### src/rtl/bb_pkg.sv
// Shared constants and types for the DVB-S2 baseband (de)scrambler.
// PRBS polynomial is 1+X^14+X^15; the register is reloaded with PRBS_INIT at every frame start.
package bb_pkg;
  localparam int PRBS_W = 15;
  localparam logic [PRBS_W-1:0] PRBS_INIT = 15'b100101010000000;
  localparam int LEN_W_DEF = 16;

  typedef enum logic {
    IDLE   = 1'b0,
    ACTIVE = 1'b1
  } state_e;
endpackage

### src/rtl/bb_descrambler_par_if.sv
// Stream bundle for bb_descrambler_par: input word channel and output word channel.
// Handshake: a word moves when valid & ready are both high on a rising clk edge.
// The sender holds data/tags stable while valid & !ready.
interface bb_descrambler_par_if #(
  parameter int DATA_W = 8
);
  logic [DATA_W-1:0] in_data;
  logic              in_valid;
  logic              in_sof;
  logic              in_ready;
  logic [DATA_W-1:0] out_data;
  logic              out_valid;
  logic              out_ready;
  logic              out_sof;
  logic              out_eof;

  modport slave (
    input  in_data, in_valid, in_sof, out_ready,
    output in_ready, out_data, out_valid, out_sof, out_eof
  );

  modport master (
    output in_data, in_valid, in_sof, out_ready,
    input  in_ready, out_data, out_valid, out_sof, out_eof
  );
endinterface

### src/rtl/bb_prbs_step.sv
// Unrolled PRBS step: applies the serial law DATA_W times, bit DATA_W-1 first.
// Returns the advanced register and the XORed data word.
module bb_prbs_step
  import bb_pkg::*;
#(
  parameter int DATA_W = 8
) (
  input  logic [PRBS_W-1:0] state_i,
  input  logic [DATA_W-1:0] data_i,
  output logic [PRBS_W-1:0] state_o,
  output logic [DATA_W-1:0] data_o
);
  logic [PRBS_W-1:0] r;
  logic              key;

  always_comb begin
    r      = state_i;
    key    = 1'b0;
    data_o = '0;
    for (int i = DATA_W - 1; i >= 0; i--) begin
      key       = r[0] ^ r[1];
      data_o[i] = data_i[i] ^ key;
      r         = {key, r[PRBS_W-1:1]};
    end
    state_o = r;
  end
endmodule

### src/rtl/bb_descrambler_par.sv
// Parallel DVB-S2 BB (de)scrambler with frame counter, IDLE/ACTIVE FSM and one output register.
// Optional macro BB_DESCR_FRAME_CHECK_EN adds the frame_err output flag.
module bb_descrambler_par
  import bb_pkg::*;
#(
  parameter int               DATA_W     = 8,
  parameter int               LEN_W      = LEN_W_DEF,
  parameter logic [PRBS_W-1:0] INIT_STATE = PRBS_INIT
) (
  input  logic                  clk,
  input  logic                  rst,
  input  logic [LEN_W-1:0]      k_bch,
  bb_descrambler_par_if.slave   bus,
  output logic                  busy,
  output state_e                dbg_state
`ifdef BB_DESCR_FRAME_CHECK_EN
  ,
  output logic                  frame_err
`endif
);
  localparam int SHIFT = $clog2(DATA_W);
  localparam logic [LEN_W-1:0] LOW_MASK = LEN_W'(DATA_W - 1);

  state_e            state_q, state_d;
  logic [PRBS_W-1:0] lfsr_q, lfsr_d;
  logic [LEN_W-1:0]  cnt_q, cnt_d;
  logic [LEN_W-1:0]  len_q, len_d;
  logic [DATA_W-1:0] out_data_q, out_data_d;
  logic              out_valid_q, out_valid_d;
  logic              out_sof_q, out_sof_d;
  logic              out_eof_q, out_eof_d;

  logic              accept, start, last;
  logic [LEN_W-1:0]  nwords, cur_len, cur_idx;
  logic [PRBS_W-1:0] step_state, step_next;
  logic [DATA_W-1:0] step_data;

  assign bus.in_ready = !out_valid_q | bus.out_ready;
  assign accept       = bus.in_valid & bus.in_ready;
  // Any accept in IDLE opens a frame; in_sof in ACTIVE resyncs to a new one.
  assign start        = accept & ((state_q == IDLE) | bus.in_sof);
  assign nwords       = k_bch >> SHIFT;
  assign cur_len      = start ? ((nwords == '0) ? LEN_W'(1) : nwords) : len_q;
  assign cur_idx      = start ? '0 : cnt_q;
  assign last         = (cur_idx == cur_len - LEN_W'(1));
  assign step_state   = start ? INIT_STATE : lfsr_q;

  bb_prbs_step #(.DATA_W(DATA_W)) u_step (
    .state_i (step_state),
    .data_i  (bus.in_data),
    .state_o (step_next),
    .data_o  (step_data)
  );

  always_comb begin
    state_d     = state_q;
    lfsr_d      = lfsr_q;
    cnt_d       = cnt_q;
    len_d       = len_q;
    out_data_d  = out_data_q;
    out_valid_d = out_valid_q;
    out_sof_d   = out_sof_q;
    out_eof_d   = out_eof_q;
    if (accept) begin
      out_data_d  = step_data;
      out_valid_d = 1'b1;
      out_sof_d   = start;
      out_eof_d   = last;
      len_d       = cur_len;
      if (last) begin
        lfsr_d  = INIT_STATE;
        cnt_d   = '0;
        state_d = IDLE;
      end else begin
        lfsr_d  = step_next;
        cnt_d   = cur_idx + LEN_W'(1);
        state_d = ACTIVE;
      end
    end else if (bus.out_ready) begin
      out_valid_d = 1'b0;
    end
  end

  always_ff @(posedge clk) begin
    if (rst) begin
      state_q     <= IDLE;
      lfsr_q      <= INIT_STATE;
      cnt_q       <= '0;
      len_q       <= '0;
      out_data_q  <= '0;
      out_valid_q <= 1'b0;
      out_sof_q   <= 1'b0;
      out_eof_q   <= 1'b0;
    end else begin
      state_q     <= state_d;
      lfsr_q      <= lfsr_d;
      cnt_q       <= cnt_d;
      len_q       <= len_d;
      out_data_q  <= out_data_d;
      out_valid_q <= out_valid_d;
      out_sof_q   <= out_sof_d;
      out_eof_q   <= out_eof_d;
    end
  end

`ifdef BB_DESCR_FRAME_CHECK_EN
  logic ferr_q, ferr_d;

  // Flags a truncated frame (resync) or a k_bch that is not a whole number of words.
  always_comb begin
    ferr_d = ferr_q;
    if (accept) begin
      ferr_d = ((state_q == ACTIVE) & bus.in_sof) | (start & ((k_bch & LOW_MASK) != '0));
    end
  end

  always_ff @(posedge clk) begin
    if (rst) ferr_q <= 1'b0;
    else     ferr_q <= ferr_d;
  end

  assign frame_err = ferr_q;
`else
  logic unused_mask;
  assign unused_mask = ^LOW_MASK;
`endif

  assign bus.out_data  = out_data_q;
  assign bus.out_valid = out_valid_q;
  assign bus.out_sof   = out_sof_q;
  assign bus.out_eof   = out_eof_q;
  assign busy          = (state_q == ACTIVE);
  assign dbg_state     = state_q;
endmodule

### src/flat_wrapper.sv
// flat-port wrapper written by rule: the top's interface ports become plain ports
module bb_descrambler_par_flat import bb_pkg::*;
#(
  parameter int               DATA_W     = 8,
  parameter int               LEN_W      = LEN_W_DEF,
  parameter logic [PRBS_W-1:0] INIT_STATE = PRBS_INIT
)
  (clk, rst, k_bch, busy, dbg_state, bus_in_data, bus_in_valid, bus_in_sof, bus_out_ready, bus_in_ready, bus_out_data, bus_out_valid, bus_out_sof, bus_out_eof);
  bb_descrambler_par_if #(.DATA_W(DATA_W)) bus_i ();
  input  logic clk;
  input  logic rst;
  input  logic [LEN_W-1:0] k_bch;
  output logic busy;
  output state_e dbg_state;
  input wire logic [$bits(bus_i.in_data)-1:0] bus_in_data;
  input wire logic [$bits(bus_i.in_valid)-1:0] bus_in_valid;
  input wire logic [$bits(bus_i.in_sof)-1:0] bus_in_sof;
  input wire logic [$bits(bus_i.out_ready)-1:0] bus_out_ready;
  output wire logic [$bits(bus_i.in_ready)-1:0] bus_in_ready;
  output wire logic [$bits(bus_i.out_data)-1:0] bus_out_data;
  output wire logic [$bits(bus_i.out_valid)-1:0] bus_out_valid;
  output wire logic [$bits(bus_i.out_sof)-1:0] bus_out_sof;
  output wire logic [$bits(bus_i.out_eof)-1:0] bus_out_eof;
  assign bus_i.in_data = bus_in_data;
  assign bus_i.in_valid = bus_in_valid;
  assign bus_i.in_sof = bus_in_sof;
  assign bus_i.out_ready = bus_out_ready;
  assign bus_in_ready = bus_i.in_ready;
  assign bus_out_data = bus_i.out_data;
  assign bus_out_valid = bus_i.out_valid;
  assign bus_out_sof = bus_i.out_sof;
  assign bus_out_eof = bus_i.out_eof;
  bb_descrambler_par #(.DATA_W(DATA_W), .LEN_W(LEN_W), .INIT_STATE(INIT_STATE)) u_core (.clk(clk), .rst(rst), .k_bch(k_bch), .bus(bus_i), .busy(busy), .dbg_state(dbg_state));
endmodule
### config.mk
export PLATFORM = ihp-sg13g2
export DESIGN_NAME = bb_descrambler_par_flat
export DESIGN_NICKNAME = d
export VERILOG_FILES = /design/src/rtl/bb_pkg.sv /design/src/rtl/bb_descrambler_par_if.sv /design/src/rtl/bb_prbs_step.sv /design/src/rtl/bb_descrambler_par.sv /design/src/flat_wrapper.sv
export SDC_FILE = /design/constraint.sdc
export NUM_CORES = 1
export LEC_CHECK = 0
export ABC_AREA = 0
export BUFFER_PORTS_ARGS = -buffer_cell sg13g2_buf_2
export CAP_MARGIN = 20
export CORE_MARGIN = 24
export CORE_UTILIZATION = 56
export CTS_CLUSTER_DIAMETER = 150
export CTS_CLUSTER_SIZE = 4
export DETAILED_ROUTE_END_ITERATION = 8
export PLACE_DENSITY_LB_ADDON = 0.12
export SLEW_MARGIN = 20
export SYNTH_ARGS = -nofsm -noshare
export SYNTH_HDL_FRONTEND = slang
export SYNTH_SLANG_ARGS = --single-unit
### constraint.sdc
create_clock -name clk -period 3.1 [get_ports clk]
set_input_delay 0.31 -clock clk [delete_from_list [all_inputs] [get_ports clk]]
set_output_delay 0.31 -clock clk [all_outputs]
set_load 0.02 [all_outputs]
==> impl_results.md, run 1 <==
- Detailed-route via count: ~3600
- GR Overflow Total: 0
- Fin cells: 596
- DR WL Metal4: a little over 600 um
- Hold Fails Final Rpt: 0
- Startpoint types: flip-flop
- Largest net degree at the start of global routing: 17
- Least-Margin Pin Slew: 0.3788 ns
- Leakage power: 267.2 nW
- Post-Syn Instances: 485
- Root Driver: buf_4
- Post-synthesis register bit count: 59
- H-tree levels: 4
- Die height: about 160 um
- Initial antenna violation count: 0
- Commonest non-fill, non-tap cell in the layout: nand2_1
- Register area share after synthesis: 41.29%
- Violated checks: max-fanout violations
- Fmax: roughly 390 MHz
- Post-CTS sizing: 0
- Fin area: 8050 um^2
- CTS tree: built
- DRC Markers: 0
- Slew Viols, Final: 0
- Later-pin clock latency in the skew report: 0.33 ns
- Final wirelength: around 13000 um
- Placed inst area: around 7600 um^2
- WP data required: 3.30 ns
- Avg Synthesized Cell Area: 14.43 um^2
- TNS Setup: 0 ns
- RSZ-0062 raised after global routing: no
- WP data arrival: about 2.8 ns
- Crit path max fanout: 8
- Period utilization: ~83%
- Clk sink count: 59
- Commonest cells after routing, fill and taps aside: 65 x nand2_1, 59 x dfrbpq_1, 59 x tiehi
- Clock skew: 0.005694 ns
- Area Overhead vs Synth: 15.01%
- Routed wl Metal3: approximately 5800 um
- Max-fanout violation count: 1
- Postcts setup bufs: 0
- First-pass GRT wire length: 22140 um
- Max_slew headroom: between 80% and 90%
- Pre-CTS setup slack: 0.3937 ns
- Pwr/cell area: 237.3 nW/um^2
- Core area: 11790 um^2
- Mapped Area: 7000 um^2
- Crit path time final: between 2 and 3 ns
- Max-cap violations: 0
- Crit. End Element: flip-flop
- Antenna Nets Post-Route: 0
- Worst setup margin: between 0.5 and 0.6 ns
- Die area: roughly 26000 um^2
- DP HPWL: 10650 um
- CTS buffer count: 17
- Placed cells: 574
- VDD IR max: 2.433 mV
- Drt first pass iters: 4
- Initial Util: about three fifths
- Vias per cell: 6.060
- Final setup vio count: 0
- Gr usage total: 7.439%
- Crit Path Class: reg -> reg
- Number of global-route vias before repair: around 3500
- Syn. warnings: 1
- Power Total: roughly 0.0019 W
- Wl on Metal2: roughly 7000 um
- RePlAce Congestion: slightly above 0.5
- # IOs: 43
- Buffers on Ports: 39
- Nets@finish: 622
- # rows: 28
- Layout cell share with drive strength beyond 1: around 11%
- DR iter-0 viols: roughly 280
- Yosys cell types: 36
- Chip Width: 159.8 um
- Number of diodes: 0
- WL/cell: 22.60 um
- Status: finished, violations left
- CTS Hold Bufs: 0
- CTS Buffer Depth: 2
- Tap Count: 0
- Uppermost layer routed: Metal4
- Synth Flop Type: dfrbpq_1
- Min-Delay Path Class: in -> reg
- Worst-path clk slew: 0.03 ns
area by class of cell:
cell class / instances / area (um^2)
Clock buffer: 17 / 391.9
Clock inverter: 5 / 27.22
Fill cell: 613 / 3736
Inverter: 13 / 70.76
Multi-Input combinational cell: 366 / 3611
Sequential cell: 59 / 2890
Tie cell: 59 / 428.2
Timing Repair Buffer: 77 / 631.4
layer usage:
| metal | up-vias | global-route usage, % |
|---|---|---|
| Metal5 | - | 0 |
| Metal4 | 0 | 0 |
| Metal3 | 147 | 11.08 |
| Metal2 | 1596 | 19.65 |
| Metal1 | 1869 | - |
state kept, by name, indices dropped and copies added (netlist names):
register / count
u_core.lfsr_q: 15
u_core.bus.out_data: 8
u_core.bus.out_eof: 1
u_core.busy: 1
u_core.cnt_q: 16
u_core.bus.out_sof: 1
u_core.bus.out_valid: 1
u_core.len_q: 16
Yosys cell counts, types with 7 or more instances:
| library cell | n | area [um^2] |
|---|---|---|
| nand3_1 | 13 | 117.9 |
| inv_1 | 13 | 70.76 |
| and2_1 | 13 | 117.9 |
| mux2_1 | 7 | 127.0 |
| buf_2 | 10 | 90.72 |
| nand4_1 | 13 | 141.5 |
| buf_1 | 29 | 210.5 |
| o21ai_1 | 37 | 335.7 |
| nor4_1 | 10 | 108.9 |
| nand2_1 | 65 | 471.7 |
| xnor2_1 | 20 | 290.3 |
| nor2_1 | 52 | 377.4 |
| a21oi_1 | 29 | 263.1 |
| dfrbpq_1 | 59 | 2890 |
| nor3_1 | 23 | 208.7 |
| nor2b_1 | 8 | 72.58 |
| a22oi_1 | 16 | 173.6 |
| nand2b_1 | 10 | 90.72 |
| xor2_1 | 13 | 188.7 |
report_power, final:
group,internal [W],total (W),switching [W]
Combinational,0.0000851,0.000213,0.000128
Sequential,0.00106,0.00108,0.0000180
Clock,0.000393,0.000614,0.000221
worst max-delay path, stage by stage, from the launching register on:
cell and delay [ns]:
dfrbpq_1 0.21, nand2b_1 0.24, and3_2 0.19, buf_1 0.14, buf_1 0.14, buf_1 0.13, nor3_1 0.16, a21oi_1 0.06
o21ai_1 0.05, nand4_1 0.13, nor4_1 0.19, nand4_1 0.27, buf_2 0.18, buf_1 0.14, and3_1 0.11, o21ai_1 0.07
path summary, 6_finish.rpt:
path	start	to	slack, ns	cells after the start
worst max-delay path	u_core.busy	u_core.lfsr_q[7]	0.54	15
worst max register to register	u_core.busy	u_core.lfsr_q[7]	0.54	15
worst min-delay path	k_bch[4]	u_core.len_q[1]	0.18	3
worst min register to register	u_core.len_q[15]	u_core.len_q[15]	0.29	1
per-stage QoR:
stage               util, %  hold slack [ns]
floorplan                 -           0.2628
CTS                   68.30           0.1659
global placement      64.75           0.2782
global route          68.30           0.1610
finish                68.30           0.1792
detailed placement    64.75           0.2833
kinds of logic after synthesis:
kind of cell,count (synthesis),share of synthesized area (%)
multiplexers,8,2.359
other,1,0.1037
flip-flops,59,41.29
AO/OA/AOI/OAI,90,12.62
XOR/XNOR,33,6.844
buffers and inverters,59,7.025
AND/OR/NAND/NOR,235,29.76
(Power assumes the default switching activity.)
==> run 2: changes to the inputs <==
Clock period 3.1 ns to 2.5 ns, I/O delays scaled along.
==> run 2 against run 1 <==
Effect of this change:
- the run still ends with max-fanout violations unresolved
- global-route usage fell by 0.14 points
- clock power is 25% higher
- design area is 0.59% higher
- first-iteration DRC count fell by 9.9%
- combinational power up 26%
- routed wire length shrank 0.76%
- critical path type unchanged
- critical endpoint is now u_core.bus.out_eof
==> impl_results.md, run 2 (same netlist as run 1, synthesis figures left out) <==
- Pwr/cell area: 293.5 nW/um^2 (was 237.3 nW/um^2)
- WP data required: 2.71 ns (was 3.30 ns)
- Clock skew: 0.003640 ns (was 0.005694 ns)
- Chip Width: 159.8 um (unchanged)
- Clk sink count: 59 (unchanged)
- RSZ-0062 raised after global routing: no (unchanged)
- Initial antenna violation count: 0 (unchanged)
- Crit path time final: 2.243 ns (was 2.558 ns)
- H-tree levels: 4 (unchanged)
- WL/cell: 22.32 um (was 22.60 um)
- Layout cell share with drive strength beyond 1: 11.85% (was 10.91%)
- DRC Markers: 0 (unchanged)
- Tap Count: 0 (unchanged)
- Largest registers: u_core.cnt_q x16, u_core.len_q x16, u_core.lfsr_q x15 (unchanged)
- # rows: 28 (unchanged)
- Number of global-route vias before repair: 3534 (was 3494)
- Die height: 159.8 um (unchanged)
- Buffers on Ports: 39 (unchanged)
- Core area: 11790 um^2 (unchanged)
- WP data arrival: 2.45 ns (was 2.76 ns)
- Vias per cell: 5.856 (was 6.060)
- Crit path max fanout: 8 (unchanged)
- Crit. End Element: flip-flop (unchanged)
- TNS Setup: 0 ns (unchanged)
- CTS buffer count: 17 (unchanged)
- Die area: 25540 um^2 (unchanged)
- Least-Margin Pin Slew: 0.3360 ns (was 0.3788 ns)
- GR Overflow Total: 0 (unchanged)
- RePlAce Congestion: 0.5067 (was 0.5121)
- Antenna Nets Post-Route: 0 (unchanged)
- First-pass GRT wire length: 21990 um (was 22140 um)
- Leakage power: 267.7 nW (was 267.2 nW)
- Area Overhead vs Synth: 15.68% (was 15.01%)
- DP HPWL: 10360 um (was 10650 um)
- Commonest non-fill, non-tap cell in the layout: nand2_1 (unchanged)
- Period utilization: 89.74% (was 82.51%)
- VDD IR max: 4.952 mV (was 2.433 mV)
- Detailed-route via count: 3508 (was 3612)
- Nets@finish: 625 (was 622)
- CTS Hold Bufs: 0 (unchanged)
- Crit Path Class: reg -> reg (unchanged)
- Number of diodes: 0 (unchanged)
- Commonest cells after routing, fill and taps aside: 65 x nand2_1, 59 x dfrbpq_1, 59 x tiehi (unchanged)
- FILL cells: 594 (was 613)
- Postcts setup bufs: 0 (unchanged)
- Drt first pass iters: 4 (unchanged)
- # IOs: 43 (unchanged)
- Worst-path clk slew: 0.03 ns (about the same)
- Fin area: 8098 um^2 (was 8050 um^2)
- Largest net degree at the start of global routing: 17 (unchanged)
- Fmax: 445.7 MHz (was 391.0 MHz)
- Later-pin clock latency in the skew report: 0.33 ns (about the same)
- Final setup vio count: 0 (unchanged)
- DR iter-0 viols: 255 (was 283)
- Max_slew headroom: 86.60% (was 84.89%)
- Violated checks: max-fanout violations (unchanged)
- Min-Delay Path Class: in -> reg (unchanged)
- Final core utilization: 68.70% (was 68.30%)
- Gr usage total: 7.297% (was 7.439%)
- Max-cap violations: 0 (unchanged)
- Final wirelength: 13370 um (was 13470 um)
- CTS tree: built (unchanged)
- Slew Viols, Final: 0 (unchanged)
- Root Driver: buf_4 (unchanged)
- Startpoint types: flip-flop (unchanged)
- Initial Util: 59.39% (unchanged)
- Max-fanout violation count: 1 (unchanged)
- Post-CTS sizing: 0 (unchanged)
- CTS Buffer Depth: 2 (unchanged)
- Placed inst area: 7679 um^2 (was 7631 um^2)
- Status: finished, violations left (unchanged)
- Hold Fails Final Rpt: 0 (unchanged)
-- run 2: final timing paths --
path | end | start | cells past startpoint | slack (ns)
min | u_core.len_q[2] | k_bch[5] | 3 | 0.12
max | u_core.bus.out_eof | u_core.busy | 12 | 0.26
min reg2reg | u_core.len_q[15] | u_core.len_q[15] | 1 | 0.29
max reg2reg | u_core.bus.out_eof | u_core.busy | 12 | 0.26
-- run 2: layout make-up --
type                       instances  area (um^2)  share of cell area, %
clock buffer                      17        391.9                  4.840
clock inverter                     5        27.22                 0.3361
inverter                          13        70.76                 0.8739
multi-input combinational        366         3611                  44.59
sequential                        59         2890                  35.69
tie                               59        428.2                  5.288
timing repair buffer              80        678.6                  8.380
-- run 2: metal layers --
layer	global-route usage (%)	wire [um]	vias up
Metal1	-	-	1875
Metal2	18.52	7017	1538
Metal3	11.30	5804	95
Metal4	0.1921	547	0
Metal5	0	0	-
-- run 2: per-stage QoR --
step	total power [W]	hold slack, ns	cells	setup slack, ns
6_report	0.002377	0.1181	599	0.2565
4_1_cts	0.002386	0.1081	599	0.2675
5_1_grt	0.002468	0.1080	599	0.03306
3_3_place_gp	0.001611	0.2814	577	0.1385
3_5_place_dp	0.001619	0.2859	577	0.1319
2_1_floorplan	0.001540	0.2628	543	0.6515
-- run 2: worst max-delay path, stage by stage (launching register included) --
cell      delay [ns]
dfrbpq_1        0.20
nand2b_1        0.10
nand3_1         0.32
buf_1           0.21
mux2_1          0.17
a221oi_1        0.14
xor2_1          0.11
nor4_1          0.20
nand4_1         0.15
buf_2           0.15
buf_2           0.14
o21ai_1         0.11
and2_1          0.11
-- run 2: power breakdown --
| group | total (W) | switching (W) | internal [W] |
|---|---|---|---|
| clock | 0.000766 | 0.000278 | 0.000487 |
| sequential | 0.00134 | 0.0000223 | 0.00132 |
| combinational | 0.000269 | 0.000160 | 0.000109 |
==> run 3: changes to the inputs <==
--- a/config.mk
+++ b/config.mk
@@ -6,5 +6,5 @@
 export NUM_CORES = 1
 export LEC_CHECK = 0
-export ABC_AREA = 0
+export ABC_AREA = 1
 export BUFFER_PORTS_ARGS = -buffer_cell sg13g2_buf_2
 export CAP_MARGIN = 20
@@ -18,3 +18,4 @@
 export SYNTH_ARGS = -nofsm -noshare
 export SYNTH_HDL_FRONTEND = slang
+export SYNTH_HIERARCHICAL = 1
 export SYNTH_SLANG_ARGS = --single-unit
==> constraint.sdc (replaced) <==
create_clock -name clk -period 2.5 [get_ports clk]
set_input_delay 0.125 -clock clk [delete_from_list [all_inputs] [get_ports clk]]
set_output_delay 0.125 -clock clk [all_outputs]
set_load 0.02 [all_outputs]
==> run 3 against run 2 <==
Effect of this change:
- the run still ends with max-fanout violations unresolved
- core utilization rose by 4.2 points
- synthesized cell count rose by 14%
- clock power barely moved
- synthesized area fell by 1.4%
- cell count rose by 18%
- sequential share of layout area fell by 1.9 points
- global-route usage fell by 0.40 points
- design area rose by 5.6%
- via count rose by 2.5%
- sequential power barely moved
- count of clock-buffer cells in the layout did not move
- hold slack got worse by 0.028 ns
- critical endpoint is now u_core/lfsr_q[12]
- highest routed layer unchanged
==> impl_results.md, run 3 <==
- Status: finished, violations left (unchanged)
- Violated checks: max-fanout violations (unchanged)
- Detailed-route via count: 3597 (was 3508)
- RR Startpoint: u_core/bus.out_valid (was u_core.busy)
- Synth Flop Type: dfrbpq_1 (unchanged)
- Number of global-route vias before repair: 3566 (was 3534)
- WL/cell: 17.67 um (was 22.32 um)
- HP Start: bus_in_data[2] (was k_bch[5])
- Avg Synthesized Cell Area: 12.46 um^2 (was 14.43 um^2)
- Post-Syn Instances: 554 (was 485)
- Worst setup margin: 0.07899 ns (was 0.2565 ns)
- Yosys top cell by area: dfrbpq_1 (unchanged)
- Reg area: 2894 um^2 (was 2890 um^2)
- DRC Markers: 0 (unchanged)
- GR Overflow Total: 0 (unchanged)
- CP Cell Sequence: nand2_2, nand2_2, nor2_2, buf_1, nand2b_1, nand2_2, nand4_1, buf_2, nor3_2, nand4_1, buf_2, nor3_2, buf_2, nand4_1, nand2_1, nand3_1, nand2_2, nor2b_2, nand2_2, buf_8, buf_16, nand3_1, a21oi_1 (was nand2b_1, nand3_1, buf_1, mux2_1, a221oi_1, xor2_1, nor4_1, nand4_1, buf_2, buf_2, o21ai_1, and2_1)
- Crit path time final: 2.421 ns (was 2.243 ns)
- Fin cells: 709 (was 599)
- VDD IR max: 3.878 mV (was 4.952 mV)
- Largest net degree at the start of global routing: 17 (unchanged)
- Clk sink count: 59 (unchanged)
- Die area: 25290 um^2 (was 25540 um^2)
- # IOs: 43 (unchanged)
- Placed cells: 668 (was 577)
- H-tree levels: 4 (unchanged)
- Chip Width: 159.0 um (was 159.8 um)
- Metal2 usage: 18.08% (was 18.52%)
- Antenna Nets Post-Route: 0 (unchanged)
- Clock skew: 0.004248 ns (was 0.003640 ns)
- Period utilization: 96.84% (was 89.74%)
- Slew Viols, Final: 0 (unchanged)
- Buffers on Ports: 39 (unchanged)
- FILL cells: 552 (was 594)
- RePlAce Congestion: 0.5146 (was 0.5067)
- DR iter-0 viols: 233 (was 255)
- R2r setup slk: 0.08 ns (was 0.26 ns)
- Footprint of the multi-input gates: 3427 um^2 (was 3611 um^2)
- Max-cap violations: 0 (unchanged)
- WHS Endpoint: u_core/bus.out_data[2] (was u_core.len_q[2])
- Top cells by count, synth: 145 x nand2_1, 77 x inv_1, 59 x dfrbpq_1, 51 x nor2_1, 50 x nand3_1 (was 65 x nand2_1, 59 x dfrbpq_1, 52 x nor2_1, 37 x o21ai_1)
- Area Overhead vs Synth: 23.95% (was 15.68%)
- Pwr/cell area: 277.1 nW/um^2 (was 293.5 nW/um^2)
- Register area share after synthesis: 41.88% (was 41.29%)
- Tap Count: 0 (unchanged)
- Cell mode on critical path: nand2_2 (was buf_2)
- Worst-path clk slew: 0.03 ns (about the same)
- Final setup vio count: 0 (unchanged)
- Yosys top cell area share: 41.88% (was 41.29%)
- Max_slew headroom: 88.01% (was 86.60%)
- Startpoint types: flip-flop (unchanged)
- Placed inst area: 7791 um^2 (was 7679 um^2)
- WP data arrival: 2.63 ns (was 2.45 ns)
- RSZ-0062 raised after global routing: yes (was no)
- Yosys cell types: 21 (was 36)
- Leakage power: 245.0 nW (was 267.7 nW)
- Nets@finish: 735 (was 625)
- Layout cell share with drive strength beyond 1: 13.82% (was 11.85%)
- Fmax: 413.1 MHz (was 445.7 MHz)
- Fin area: 8555 um^2 (was 8098 um^2)
- Metal4 Use GR: 0.1928% (was 0.1921%)
- Largest registers: u_core/cnt_q x16, u_core/len_q x16, u_core/lfsr_q x15 (was u_core.cnt_q x16, u_core.len_q x16, u_core.lfsr_q x15)
- Initial antenna violation count: 0 (unchanged)
- Top-count cell post-synth: nand2_1 (unchanged)
- Post-synthesis register bit count: 59 (unchanged)
- Buf/Inv on CP: 6 (was 3)
- GRT busiest layer: Metal2 (unchanged)
- Later-pin clock latency in the skew report: 0.33 ns (about the same)
- GRT Metal3 Usage: 10.24% (was 11.30%)
- Mapped Area: 6902 um^2 (was 7000 um^2)
- Crit path max fanout: 8 (unchanged)
- Number of diodes: 0 (unchanged)
- Commonest cells after routing, fill and taps aside: 134 x nand2_1, 81 x inv_1, 59 x tiehi (was 65 x nand2_1, 59 x dfrbpq_1, 59 x tiehi)
- Top delay family on crit path: simple AND/OR/NAND/NOR gates (unchanged)
- Initial Util: 58.81% (was 59.39%)
- Least-Margin Pin Slew: 0.3007 ns (was 0.3360 ns)
- Worst r2r path cells: 23 (was 12)
- Max stage delay on crit path: 0.18 ns (was 0.32 ns)
- Worst reg2reg endpoint: u_core/lfsr_q[12] (was u_core.bus.out_eof)
- # rows: 28 (unchanged)
- Vias per cell: 5.073 (was 5.856)
- Syn. warnings: 5 (was 1)
- CTS buffer count: 17 (unchanged)
- Final core utilization: 72.90% (was 68.70%)
- Crit Path Class: reg -> reg (unchanged)
- Max-fanout violation count: 1 (unchanged)
- Root Driver: buf_4 (unchanged)
- TNS Setup: 0 ns (unchanged)
- Core area: 11740 um^2 (was 11790 um^2)
- Min-Delay Path Class: in -> reg (unchanged)
- Largest cells by area after synthesis: dfrbpq_1 42%, nand2_1 15%, nand3_1 6.6% (was dfrbpq_1 41%, nand2_1 6.7%, nor2_1 5.4%)
- Pre-CTS setup slack: 0.02836 ns (was 0.1319 ns)
- WP data required: 2.70 ns (was 2.71 ns)
- Hold Fails Final Rpt: 0 (unchanged)
- Crit-path slowest cell: dfrbpq_2 (was nand3_1)
- Final wirelength: 12530 um (was 13370 um)
- Commonest non-fill, non-tap cell in the layout: nand2_1 (unchanged)
- Gr usage total: 6.898% (was 7.297%)
- Die height: 159.0 um (was 159.8 um)
- Crit. End Element: flip-flop (unchanged)
- CTS Buffer Depth: 2 (unchanged)
- Hold path depth: 5 (was 3)
- DP HPWL: 9591 um (was 10360 um)
- CTS tree: built (unchanged)
- First-pass GRT wire length: 20580 um (was 21990 um)
- Drt first pass iters: 5 (was 4)
run 3: cell count changes in the layout (fill, tap and decap cells not counted), moves of 8 or more:
cell and delta:
nor3_1 -22, o21ai_1 -17, inv_1 +63, nand2_1 +69, buf_1 +21, a22oi_1 -16, a21oi_1 +15, nand3_1 +37
nand2_2 +13, and2_1 -13, nand4_1 -8, nor4_1 -10
run 3: layout make-up:
| type | count | share of cell area (%) |
|---|---|---|
| clock buffers | 17 | 4.581 |
| clock inverters | 5 | 0.3181 |
| inverters | 77 | 4.920 |
| multi-input cells | 385 | 40.06 |
| flip-flops and latches | 59 | 33.83 |
| tie cells | 59 | 5.005 |
| repair buffers | 107 | 11.28 |
run 3: worst min-delay path: stages:
cell and delay (ns):
buf_2 0.06, nand2_1 0.04, nand2_1 0.05, o21ai_1 0.09, a21oi_1 0.03
run 3: how the worst max path moves through the flow:
| stage | from | endpoint | slack (ns) | depth (start not counted) |
|---|---|---|---|---|
| 3_3_place_gp | bus_out_ready | u_core/cnt_q[1] | 0.11 | 22 |
| 2_1_floorplan | u_core/busy | u_core/lfsr_q[13] | 0.10 | 19 |
| 4_1_cts | u_core/busy | u_core/cnt_q[2] | 0.004 | 18 |
| 6_report | u_core/bus.out_valid | u_core/lfsr_q[12] | 0.08 | 23 |
| 3_5_place_dp | bus_out_ready | u_core/cnt_q[1] | 0.03 | 22 |
| 5_1_grt | u_core/bus.out_valid | u_core/lfsr_q[12] | -0.13 | 22 |
run 3: cells by family (layout without fill, tap and decap cells):
| logic type | after synthesis | in the layout | synth area share, % |
|---|---|---|---|
| buffers and inverters | 109 | 206 | 9.621 |
| AND/OR/NAND/NOR | 288 | 288 | 33.12 |
| AO/OA/AOI/OAI | 66 | 66 | 8.754 |
| flip-flops | 59 | 59 | 41.88 |
| XOR/XNOR | 31 | 31 | 6.519 |
| other | 1 | 59 | 0.1052 |
run 3: routing by layer:
metal,part of all wire (%),wire length (um),vias to the layer above
Metal1,-,-,2007
Metal4,3.0,381,0
Metal3,40,4969,78
Metal5,0,0,-
Metal2,57,7179,1512
run 3: report_power, final:
group          internal [W]  switching (W)
Combinational      0.000103       0.000166
Sequential          0.00133      0.0000112
Clock              0.000487       0.000277
Total               0.00192       0.000454
run 3: through the flow:
stage / total power, W / hold WS (ns)
after floorplan: 0.001522 / 0.2576
after global placement: 0.001592 / 0.2755
after detailed placement: 0.001599 / 0.2804
after CTS: 0.002374 / 0.04634
after global routing: 0.002474 / 0.09745
final: 0.002370 / 0.09028
run 3: timing repair:
item | CTS | global route
endpoints found under the hold margin | 4 | 0
setup endpoints to repair | 0 | 33
hold buffers | 2 | 0
gates resized for setup | 0 | 38
setup buffers | 0 | 18
